$ cat src/rtl/mul_arb_pkg.sv
// mul_arb_pkg: operand/product widths and the result FIFO entry
// shared by mul_arbiter and its result FIFO.
package mul_arb_pkg;

    localparam int OPW     = 64;
    localparam int PRODW   = 128;
    localparam int IDW_MAX = 3;

    typedef struct packed {
        logic [IDW_MAX-1:0] id;
        logic [PRODW-1:0]   p;
    } res_t;

    function automatic int wrap_idx(input int base, input int off, input int n);
        return (base + off >= n) ? base + off - n : base + off;
    endfunction

endpackage

$ cat src/rtl/mul_arb_fifo.sv
// mul_arb_fifo: synchronous first-word-fall-through FIFO; reads of an
// empty FIFO return zero, and a write is taken when full if a pop coincides.
module mul_arb_fifo
    import mul_arb_pkg::*;
#(
    parameter  int W     = 8,
    parameter  int DEPTH = 8,
    localparam int AW    = $clog2(DEPTH)
) (
    input  logic         i_clk,
    input  logic         i_rst,
    input  logic         i_wr_en,
    input  logic [W-1:0] i_wr_data,
    input  logic         i_rd_en,
    output logic [W-1:0] o_rd_data,
    output logic [AW:0]  o_count,
    output logic         o_full,
    output logic         o_empty
);

    logic [W-1:0]  r_mem [DEPTH];
    logic [AW-1:0] r_wp;
    logic [AW-1:0] r_rp;
    logic [AW:0]   r_cnt;
    logic          w_wr;
    logic          w_rd;

    assign o_count   = r_cnt;
    assign o_empty   = (r_cnt == '0);
    assign o_full    = (r_cnt == (AW+1)'(DEPTH));
    assign w_rd      = i_rd_en && !o_empty;
    assign w_wr      = i_wr_en && (!o_full || w_rd);
    assign o_rd_data = o_empty ? '0 : r_mem[r_rp];

    always_ff @(posedge i_clk) begin
        if (i_rst) begin
            r_wp  <= '0;
            r_rp  <= '0;
            r_cnt <= '0;
        end else begin
            if (w_wr) r_wp <= r_wp + 1'b1;
            if (w_rd) r_rp <= r_rp + 1'b1;
            case ({w_wr, w_rd})
                2'b10:   r_cnt <= r_cnt + 1'b1;
                2'b01:   r_cnt <= r_cnt - 1'b1;
                default: r_cnt <= r_cnt;
            endcase
        end
    end

    always_ff @(posedge i_clk) begin
        if (w_wr) r_mem[r_wp] <= i_wr_data;
    end

endmodule

$ cat src/rtl/mul_arbiter.sv
// mul_arbiter: shares one fixed-latency multiplier among NREQ requesters.
// Define MUL_ARB_RR_EN for round-robin; otherwise lowest index wins.
module mul_arbiter
    import mul_arb_pkg::*;
#(
    parameter  int NREQ       = 4,
    parameter  int MUL_LAT    = 8,
    parameter  int FIFO_DEPTH = 8,
    localparam int IDW        = $clog2(NREQ),
    localparam int OCW        = $clog2(FIFO_DEPTH) + 1
) (
    input  logic                 i_clk,
    input  logic                 i_rst,
    input  logic [NREQ-1:0]      i_req_valid,
    output logic [NREQ-1:0]      o_req_ready,
    input  logic [NREQ*OPW-1:0]  i_req_a,
    input  logic [NREQ*OPW-1:0]  i_req_b,
    output logic                 o_resp_valid,
    input  logic                 i_resp_ready,
    output logic [IDW-1:0]       o_resp_id,
    output logic [PRODW-1:0]     o_resp_p,
    output logic [OPW-1:0]       o_mul_a,
    output logic [OPW-1:0]       o_mul_b,
    input  logic [PRODW-1:0]     i_mul_p,
    output logic                 o_busy
);

    logic [OPW-1:0]     w_a [NREQ];
    logic [OPW-1:0]     w_b [NREQ];
    logic [OCW-1:0]     r_occ;
    logic [MUL_LAT-1:0] r_tag_vld;
    logic [IDW-1:0]     r_tag_id [MUL_LAT];
    logic [IDW-1:0]     w_base;
    logic [IDW-1:0]     w_idx;
    logic [IDW-1:0]     w_gnt_id;
    logic               w_gnt_vld;
    logic               w_arb_en;
    logic               w_acc;
    logic               w_pop;
    logic               w_cap;
    res_t               w_wr_ent;
    res_t               w_head;
    logic [OCW-1:0]     w_fifo_cnt;
    logic               w_fifo_full;
    logic               w_fifo_empty;

    for (genvar g = 0; g < NREQ; g++) begin : g_ops
        assign w_a[g] = i_req_a[g*OPW +: OPW];
        assign w_b[g] = i_req_b[g*OPW +: OPW];
    end

`ifdef MUL_ARB_RR_EN
    logic [IDW-1:0] r_ptr;

    always_ff @(posedge i_clk) begin
        if (i_rst)      r_ptr <= '0;
        else if (w_acc) r_ptr <= IDW'(wrap_idx(int'(w_gnt_id), 1, NREQ));
    end

    assign w_base = r_ptr;
`else
    assign w_base = '0;
`endif

    // Scan from lowest priority up so the highest-priority hit is kept.
    always_comb begin
        w_gnt_vld = 1'b0;
        w_gnt_id  = '0;
        w_idx     = '0;
        for (int k = NREQ - 1; k >= 0; k--) begin
            w_idx = IDW'(wrap_idx(int'(w_base), k, NREQ));
            if (i_req_valid[w_idx]) begin
                w_gnt_vld = 1'b1;
                w_gnt_id  = w_idx;
            end
        end
    end

    assign w_arb_en    = !i_rst && (r_occ < OCW'(FIFO_DEPTH));
    assign w_acc       = w_arb_en && w_gnt_vld;
    assign o_req_ready = w_acc ? (NREQ'(1) << w_gnt_id) : '0;

    always_ff @(posedge i_clk) begin
        if (i_rst) begin
            r_tag_vld <= '0;
            o_mul_a   <= '0;
            o_mul_b   <= '0;
        end else begin
            r_tag_vld <= {r_tag_vld[MUL_LAT-2:0], w_acc};
            if (w_acc) begin
                o_mul_a <= w_a[w_gnt_id];
                o_mul_b <= w_b[w_gnt_id];
            end
        end
    end

    always_ff @(posedge i_clk) begin
        r_tag_id[0] <= w_gnt_id;
        for (int s = 1; s < MUL_LAT; s++) r_tag_id[s] <= r_tag_id[s-1];
    end

    assign w_cap       = r_tag_vld[MUL_LAT-1];
    assign w_wr_ent.id = IDW_MAX'(r_tag_id[MUL_LAT-1]);
    assign w_wr_ent.p  = i_mul_p;

    mul_arb_fifo #(
        .W     ($bits(res_t)),
        .DEPTH (FIFO_DEPTH)
    ) u_fifo (
        .i_clk     (i_clk),
        .i_rst     (i_rst),
        .i_wr_en   (w_cap),
        .i_wr_data (w_wr_ent),
        .i_rd_en   (i_resp_ready),
        .o_rd_data (w_head),
        .o_count   (w_fifo_cnt),
        .o_full    (w_fifo_full),
        .o_empty   (w_fifo_empty)
    );

    assign o_resp_valid = !w_fifo_empty;
    assign o_resp_id    = IDW'(w_head.id);
    assign o_resp_p     = w_head.p;
    assign w_pop        = o_resp_valid && i_resp_ready;

    always_ff @(posedge i_clk) begin
        if (i_rst) begin
            r_occ <= '0;
        end else begin
            case ({w_acc, w_pop})
                2'b10:   r_occ <= r_occ + 1'b1;
                2'b01:   r_occ <= r_occ - 1'b1;
                default: r_occ <= r_occ;
            endcase
        end
    end

    assign o_busy = (r_occ != '0);

    // occ covers in-flight work plus stored results, so these always hold.
    a_no_overflow: assert property (@(posedge i_clk) disable iff (i_rst)
        !(w_cap && w_fifo_full && !w_pop));
    a_cnt_le_occ: assert property (@(posedge i_clk) disable iff (i_rst)
        w_fifo_cnt <= r_occ);

endmodule

$ cat config.mk
export PLATFORM = asap7
export DESIGN_NAME = mul_arbiter
export DESIGN_NICKNAME = d
export VERILOG_FILES = /design/src/rtl/mul_arb_pkg.sv /design/src/rtl/mul_arb_fifo.sv /design/src/rtl/mul_arbiter.sv
export SDC_FILE = /design/constraint.sdc
export NUM_CORES = 1
export LEC_CHECK = 0
export ABC_AREA = 1
export ABC_CLOCK_PERIOD_IN_PS = 631
export BUFFER_PORTS_ARGS = -buffer_cell BUFx2_ASAP7_75t_R
export CELL_PAD_IN_SITES_DETAIL_PLACEMENT = 0
export CELL_PAD_IN_SITES_GLOBAL_PLACEMENT = 1
export CORE_MARGIN = 1
export CORE_UTILIZATION = 44
export CORNER = TC
export DETAILED_ROUTE_END_ITERATION = 6
export GPL_ROUTABILITY_DRIVEN = 0
export GPL_TIMING_DRIVEN = 0
export PLACE_DENSITY = 0.84
export SLEW_MARGIN = 20
export SYNTH_ARGS = -nofsm -noshare
export SYNTH_HDL_FRONTEND = slang
export SYNTH_SLANG_ARGS = --single-unit
$ cat constraint.sdc
# times in ps, capacitances in fF
create_clock -name i_clk -period 631 [get_ports i_clk]
set_input_delay 63.1 -clock i_clk [delete_from_list [all_inputs] [get_ports i_clk]]
set_output_delay 63.1 -clock i_clk [all_outputs]
set_load 5 [all_outputs]
==> results of run 1 <==
[layer usage]
| metal | wire, µm | track usage | up-vias |
|---|---|---|---|
| M3 | 13600 | 0.3127 | 3960 |
| M5 | 1059 | 0.03687 | 8 |
| M7 | 0 | 0 | - |
| M4 | 2779 | 0.04748 | 702 |
| M1 | - | - | 25230 |
| M2 | 8877 | 0.2918 | 36350 |
| M6 | 0 | 0 | 0 |
[cell usage after synthesis]
cell	number	area, µm²
AO21x1	1560	136.5
OAI21x1	917	107.0
BUFx2	596	43.45
AND3x1	19	1.662
BUFx4f	29	3.383
NAND3x2	1	0.2916
AND4x1	1	0.1021
FAx1	2	0.4082
AOI211x1	1	0.1750
NAND2x1	1057	92.47
INVx1	173	7.567
BUFx6f	25	3.645
INVx2	1	0.05832
OR3x1	5	0.4374
DFFHQNx1	1209	352.5
OA21x2	395	40.31
BUFx3	66	5.774
NOR2x2	1	0.1458
XOR2x2	3	0.4811
NOR3x1	2	0.3208
NOR2x1	272	23.79
AOI21x1	394	45.96
OR2x2	1	0.08748
AND2x2	5	0.4374
[report_power, final]
group          internal [W]  total, W  switching [W]
clock network       0.00126   0.00214       0.000879
registers           0.00248   0.00259       0.000108
logic              0.000795   0.00210        0.00131
[final cells by class]
cell class                 count  area (µm²)  share of cell area
inverter                     174       7.625            0.007573
sequential                  1209       352.5              0.3501
timing repair buffer        1214       88.50             0.08790
clock inverter                32       4.986            0.004952
buffer                       716       56.25             0.05587
tap                          411       11.98             0.01190
multi-input combinational   4636       450.5              0.4474
clock buffer                  94       34.45             0.03422
[sequential cells by signal, summed over array words and instances, names as in the netlist, named ones only]
register and flops:
o_mul_a 64, u_fifo.o_count 4, u_fifo.r_rp 3, r_occ 4, u_fifo.r_mem 1040, r_tag_vld 8, r_tag_id 16, o_mul_b 64
u_fifo.r_wp 3
[worst max-delay path, cell delays in order (launching register included)]
cell and delay (ps):
DFFHQNx1 51, BUFx2 40, INVx1 63, BUFx2 69, BUFx2 53, AO21x1 29, AO21x1 22, AO21x1 26
AOI21x1 22, BUFx2 36
[cell families after synthesis]
logic type,Yosys count,share of synthesized area
buffers and inverters,890,0.07368
xor gates and xnor gates,3,0.0005550
and+or+nand+nor,1364,0.1381
DFF,1209,0.4067
adders and majority gates,2,0.0004709
AOI/OAI and AO/OA,3267,0.3805
[timing repair]
| item | 4_1_cts | 5_1_grt |
|---|---|---|
| endpoints found under the setup margin | 0 | 0 |
| hold buffers | 433 | 0 |
| hold endpoints to repair | 1151 | 0 |
[worst min path at each step]
stage	slack, ps	startpoint	to	cells past startpoint
2_1_floorplan	42	r_tag_id[0][0]$_DFF_P_	r_tag_id[0][2]$_DFF_P_	1
3_3_place_gp	43	r_tag_id[1][3]$_DFF_P_	r_tag_id[1][5]$_DFF_P_	1
3_5_place_dp	43	r_tag_id[0][2]$_DFF_P_	r_tag_id[0][4]$_DFF_P_	1
4_1_cts	0.04	i_req_a[62]	o_mul_a[62]$_SDFFE_PP0P_	4
5_1_grt	9	i_mul_p[123]	u_fifo.r_mem[1][123]$_DFFE_PP_	4
6_report	13	i_req_a[14]	o_mul_a[14]$_SDFFE_PP0P_	4
[through the flow]
step                hold slack (ps)  cells  utilization  total power, W  setup WS (ps)
floorplan                     42.40   6735            -        0.004144          306.0
global placement              43.12   7927       0.4767        0.004697          138.7
detailed placement            42.67   7927       0.4767        0.004709          135.6
CTS                         0.03599   8486       0.5129        0.006848          13.91
global route                  8.543   8486       0.5129        0.006987          9.268
finish                        12.90   8486       0.5129        0.006830          24.42
==> summary.txt, run 1 <==
Clocking
  – Resized Gates After CTS: 0
  – CTS buffer count: 68
  – H-Tree Depth: 3
  – Worst-path clk slew: 18 ps
  – Root Driver: BUFx16f
  – Clk buf depth: 3
  – CTS tree: done
  – Postcts setup bufs: 0
  – Clock sink total: 1209
  – Skew-Pair Late Insertion Delay: 101 ps

Die
  – Placement Rows: 164
  – Initial core utilization: 0.4416
  – Die Y: 46.39 µm
  – Core area: 0.001963 mm²
  – Die W: 46.39 µm
  – Die area: 0.002152 mm²
  – I/O pin count: 911

STA
  – Fin Setup TNS: 0 ps
  – Endpoints failing hold: 0
  – Worst-Margin Slew: 132.4 ps
  – Achievable Freq: 1.649 GHz
  – Period minus WS final: 606.6 ps
  – Fin. max-slew vios: 0
  – Unrepaired setup endpoints after global routing: no
  – Final Cycle Share: 0.9613
  – Rel. slew slack: 0.5862
  – Clock skew: 11.23 ps
  – Setup violators final: 0

Finish
  – Commonest non-fill, non-tap cells in the layout: BUFx2, AO21x1, DFFHQNx1
  – Share of layout cells above drive strength 1: 0.3050
  – Fillcell total: 10290
  – Nets: 8668
  – Commonest non-fill, non-tap cell in the layout: BUFx2
  – Area growth, synth to finish: 16.14%
  – Final Instance Area: 0.001007 mm²
  – # diodes: 0

Detailed routing
  – Detailed Route WL: 26310 µm
  – Routed WL per cell: 3.101 µm
  – Drt first pass iters: 6
  – DR DRC count: 0
  – Routed via count: 66250
  – DRT iter0 DRCs: 1180
  – Via density: 7.807
  – Post-route ant nets: 0

Yosys
  – Register bit total from synthesis: 1209
  – Cell Area, Synth: 866.9 µm²
  – Seq/Total Area, Yosys: 0.4067
  – Mean Syn Cell Area: 0.1287 µm²
  – Mapped Nets: 7384
  – Synth unique cells: 24
  – Ys Warns: 1
  – Syn Inst Count: 6735

Pwr
  – Leak: 992.4 nW
  – Peak supply drop: 3.052 mV
  – Cell Pwr Density: 6784 mW/mm²

Worst setup path
  – Crit path capture: o_resp_p[37]
  – CP required: 568 ps
  – Arrival time at the worst endpoint: 543 ps
  – CP Launch Type: flop
  – Critical path fanouts, max: 10
  – Worst r2r dst: u_fifo.r_mem[3][112]$_DFFE_PP_
  – CP Class: reg2out
  – R2r worst-path depth: 8
  – R2r setup slk: 210 ps
  – R2R Path Start: u_fifo.o_count[0]$_SDFFE_PP0P_
  – Crit end category: output pin

Place
  – IO Port Bufs: 781
  – DPL Wire Length: 20830 µm
  – Cell Area, Placed: 935.8 µm²

Run status
  – Status: finished, final reports clean

Global routing
  – Largest net degree at the start of global routing: 27
  – Gr ovfl total: 0
  – Gr usage total: 0.1422
  – Vias in the first global route: 60850
  – First-pass GRT wire length: 37400 µm

Hold path
  – HP Class: in2reg

Job
  – Max Cap Viol: 0
(Power assumes the default switching activity.)
==> run 2: changes to the inputs <==
--- a/config.mk
+++ b/config.mk
@@ -5,7 +5,6 @@
 export SDC_FILE = /design/constraint.sdc
 export NUM_CORES = 1
 export LEC_CHECK = 0
-export ABC_AREA = 1
 export ABC_CLOCK_PERIOD_IN_PS = 631
 export BUFFER_PORTS_ARGS = -buffer_cell BUFx2_ASAP7_75t_R
 export CELL_PAD_IN_SITES_DETAIL_PLACEMENT = 0
@@ -16,7 +15,7 @@
 export DETAILED_ROUTE_END_ITERATION = 6
 export GPL_ROUTABILITY_DRIVEN = 0
 export GPL_TIMING_DRIVEN = 0
-export PLACE_DENSITY = 0.84
+export PLACE_DENSITY = 0.9
 export SLEW_MARGIN = 20
 export SYNTH_ARGS = -nofsm -noshare
 export SYNTH_HDL_FRONTEND = slang
==> run 2 against run 1 <==
  * Die area decreased by 3.7%
  * Worst hold slack improved by 0.23 ps
  * Clock power is essentially flat
  * Routed wire length down 3.2%
  * Maximum frequency grew 1.8%
  * Register-to-register slack better by 23 ps
  * Critical path depth is 1 lower
  * Clock-buffer cell count grew 12
  * Cell area down 3.6%
  * Sequential power decreased by 2%
  * Non-clock buffer count shrank 181
==> summary.txt, run 2 <==
Finish
  – Biggest regs: u_fifo.r_mem: 1040 flops, o_mul_a: 64 flops, o_mul_b: 64 flops
  – Share of layout cells above drive strength 1: 0.3590 (+0.05397)
  – Nets: 8482 (-2.1%)
  – Commonest non-fill, non-tap cells in the layout: BUFx2, DFFHQNx1, AO21x1
  – Max reg flops: 1040 (unchanged)
  – # diodes: 0 (unchanged)
  – Area growth, synth to finish: 16.46%
  – Commonest non-fill, non-tap cell in the layout: BUFx2
  – Reg with most FFs: u_fifo.r_mem

STA
  – Worst-Margin Slew: 150.7 ps (+18.35 ps)
  – Endpoints failing hold: 0 (unchanged)
  – Period minus WS final: 595.9 ps (-10.71 ps)
  – Unrepaired setup endpoints after global routing: no
  – Achievable Freq: 1.678 GHz (+1.8%)
  – Rel. slew slack: 0.5289 (-0.05733)
  – Setup violators final: 0 (unchanged)
  – Fin Setup TNS: 0 ps (unchanged)
  – Clock skew: 9.645 ps (-1.581 ps)
  – Final worst setup slack: 35.13 ps (+10.71 ps)
  – Fin. max-slew vios: 0 (unchanged)
  – Final Cycle Share: 0.9443 (-0.01698)

Pwr
  – Peak supply drop: 6.550 mV (+110%)
  – Cell Pwr Density: 7259 mW/mm² (+7.0%)
  – Leak: 933.8 nW (-5.9%)

Job
  – Max Cap Viol: 0 (unchanged)

Place
  – DPL Wire Length: 19700 µm (-5.4%)
  – IO Port Bufs: 908 (+16%)
  – Place WS: 131.4 ps (-4.234 ps)

Yosys
  – Async SR Flop Fraction: 0 (unchanged)
  – Register bit total from synthesis: 1209 (unchanged)
  – Mean Syn Cell Area: 0.1267 µm² (-1.5%)
  – Synth unique cells: 31 (+29%)
  – Cell Area, Synth: 833.7 µm² (-3.8%)
  – Yosys top cell area share: 0.4229 (+0.01621)
  – Seq/Total Area, Yosys: 0.4229 (+0.01621)
  – Synth area leader: DFFHQNx1
  – Top-count cell post-synth: DFFHQNx1
  – Synth top area cells: DFFHQNx1, AO21x1, NOR2x1
  – Synth cell count leaders: DFFHQNx1, AO21x1, NOR2x1, INVx1, NAND2x1
  – Ys Warns: 1 (unchanged)
  – Mapped Nets: 7227 (-2.1%)
  – Syn Inst Count: 6578 (-2.3%)
  – Top FF cell, synth: DFFHQNx1

Clocking
  – Clk buf depth: 3 (unchanged)
  – Worst-path clk slew: 21 ps (+3 ps)
  – Clock sink total: 1209 (unchanged)
  – H-Tree Depth: 3 (unchanged)
  – CTS buffer count: 69 (+1.5%)
  – Postcts setup bufs: 0 (unchanged)
  – Skew-Pair Late Insertion Delay: 99 ps (-2 ps)
  – CTS tree: done
  – Root Driver: BUFx16f

Detailed routing
  – DRT iter0 DRCs: 1329 (+13%)
  – Detailed Route WL: 25470 µm (-3.2%)
  – Routed via count: 65140 (-1.7%)
  – Post-route ant nets: 0 (unchanged)
  – Drt first pass iters: 4 (-2)
  – DR DRC count: 0 (unchanged)
  – Routed WL per cell: 3.072 µm (-0.93%)
  – Via density: 7.857 (+0.65%)

Die
  – Die Y: 45.53 µm (-1.9%)
  – Core area: 0.001878 mm² (-4.3%)
  – Die area: 0.002073 mm² (-3.7%)
  – Placement Rows: 160 (-2.4%)
  – I/O pin count: 911 (unchanged)
  – Initial core utilization: 0.4440 (+0.002343)
  – Die W: 45.53 µm (-1.9%)

Run status
  – Status: finished, final reports clean

Worst setup path
  – Crit end category: output pin
  – CP required: 568 ps (about the same)
  – CP Class: reg2out
  – Critical path fanouts, max: 10 (unchanged)
  – Arrival time at the worst endpoint: 533 ps (-11 ps)
  – CP Launch Type: flop

Hold path
  – HP Class: in2reg

Global routing
  – M3 Use GR: 0.3132 (+0.0005778)
  – First-pass GRT wire length: 35730 µm (-4.5%)
  – Gr busiest metal: M3
  – M4 usage: 0.04452 (-0.002954)
  – Gr usage total: 0.1415 (-0.0007211)
  – Largest net degree at the start of global routing: 26 (-3.7%)
  – Vias in the first global route: 59030 (-3.0%)
  – Gr ovfl total: 0 (unchanged)
  – Global Route M2 Usage: 0.2819 (-0.009888)
-- run 2: cell count changes after synthesis, sizes merged, moves of 389 or more --
cell	before	now
OAI21	917	1
NOR2	273	910
OA211	0	523
INV	174	689
NAND2	1057	542
AO21	1560	1155
AOI21	394	5
-- run 2: final timing paths --
check | startpoint | to | slack (ps) | cells past startpoint
hold reg to reg | r_tag_id[1][0]$_DFF_P_ | r_tag_id[1][2]$_DFF_P_ | 33 | 1
setup reg to reg | r_occ[3]$_SDFFE_PP0P_ | r_occ[2]$_SDFFE_PP0P_ | 233 | 10
setup / recovery | flop | o_resp_p[79] | 35 | 8
hold / removal | i_mul_p[102] | u_fifo.r_mem[2][102]$_DFFE_PP_ | 13 | 3
-- run 2: layout make-up --
| type | instances | area, µm² |
|---|---|---|
| inverter | 689 | 30.15 |
| tap | 401 | 11.69 |
| multi-input combinational | 4115 | 395.6 |
| buffer | 565 | 55.39 |
| clock inverter | 21 | 4.010 |
| timing repair buffer | 1184 | 86.31 |
| sequential | 1209 | 352.5 |
| clock buffer | 106 | 35.21 |
| fill | 9359 | 907.0 |
-- run 2: cells by family after synthesis --
logic type,synth area share
compound gates,0.2602
simple gates,0.2123
buf+inv,0.1026
flops,0.4229
xor+xnor,0.001539
fa+ha+maj,0.0004897
-- run 2: worst max-delay path, stage by stage (launching register included) --
cell and delay, ps:
DFFHQNx1 50, BUFx2 44, INVx1 74, BUFx2 77, BUFx2 50, OA211x2 42, OR3x1 32, AND3x1 24
BUFx2 31
-- run 2: repair_timing --
| item | 4_1_cts | 5_1_grt |
|---|---|---|
| hold endpoints to repair | 1003 | 0 |
| hold buffers | 276 | 0 |
| gates resized for setup | 0 | 0 |
-- run 2: stage by stage --
stage | instance area (µm²) | hold WS [ps] | power, W | instances | utilization
2_1_floorplan | 833.7 | 42.40 | 0.004285 | 6578 | -
3_3_place_gp | 911.6 | 43.10 | 0.004955 | 7887 | 0.4854
3_5_place_dp | 911.6 | 42.89 | 0.004968 | 7887 | 0.4854
4_1_cts | 970.9 | 0.01144 | 0.007062 | 8290 | 0.5170
5_1_grt | 970.9 | 2.561 | 0.007205 | 8290 | 0.5170
6_report | 970.9 | 13.13 | 0.007048 | 8290 | 0.5170
-- run 2: metal layers --
| layer | part of all wire | vias to the layer above | wire length (µm) |
|---|---|---|---|
| M7 | 0.0042 | - | 106 |
| M5 | 0.052 | 36 | 1333 |
| M1 | - | 24600 | - |
| M2 | 0.32 | 35140 | 8237 |
| M6 | 0.00059 | 16 | 15 |
| M3 | 0.51 | 4516 | 13020 |
| M4 | 0.11 | 835 | 2759 |
-- run 2: where the power goes --
| part | total [W] | switching (W) | internal [W] | leakage [nW] |
|---|---|---|---|---|
| Clock | 0.00212 | 0.000858 | 0.00126 | 59.8 |
| Sequential | 0.00254 | 0.0000806 | 0.00246 | 266 |
| Combinational | 0.00239 | 0.00142 | 0.000973 | 608 |
| Total | 0.00705 | 0.00236 | 0.00469 | 934 |
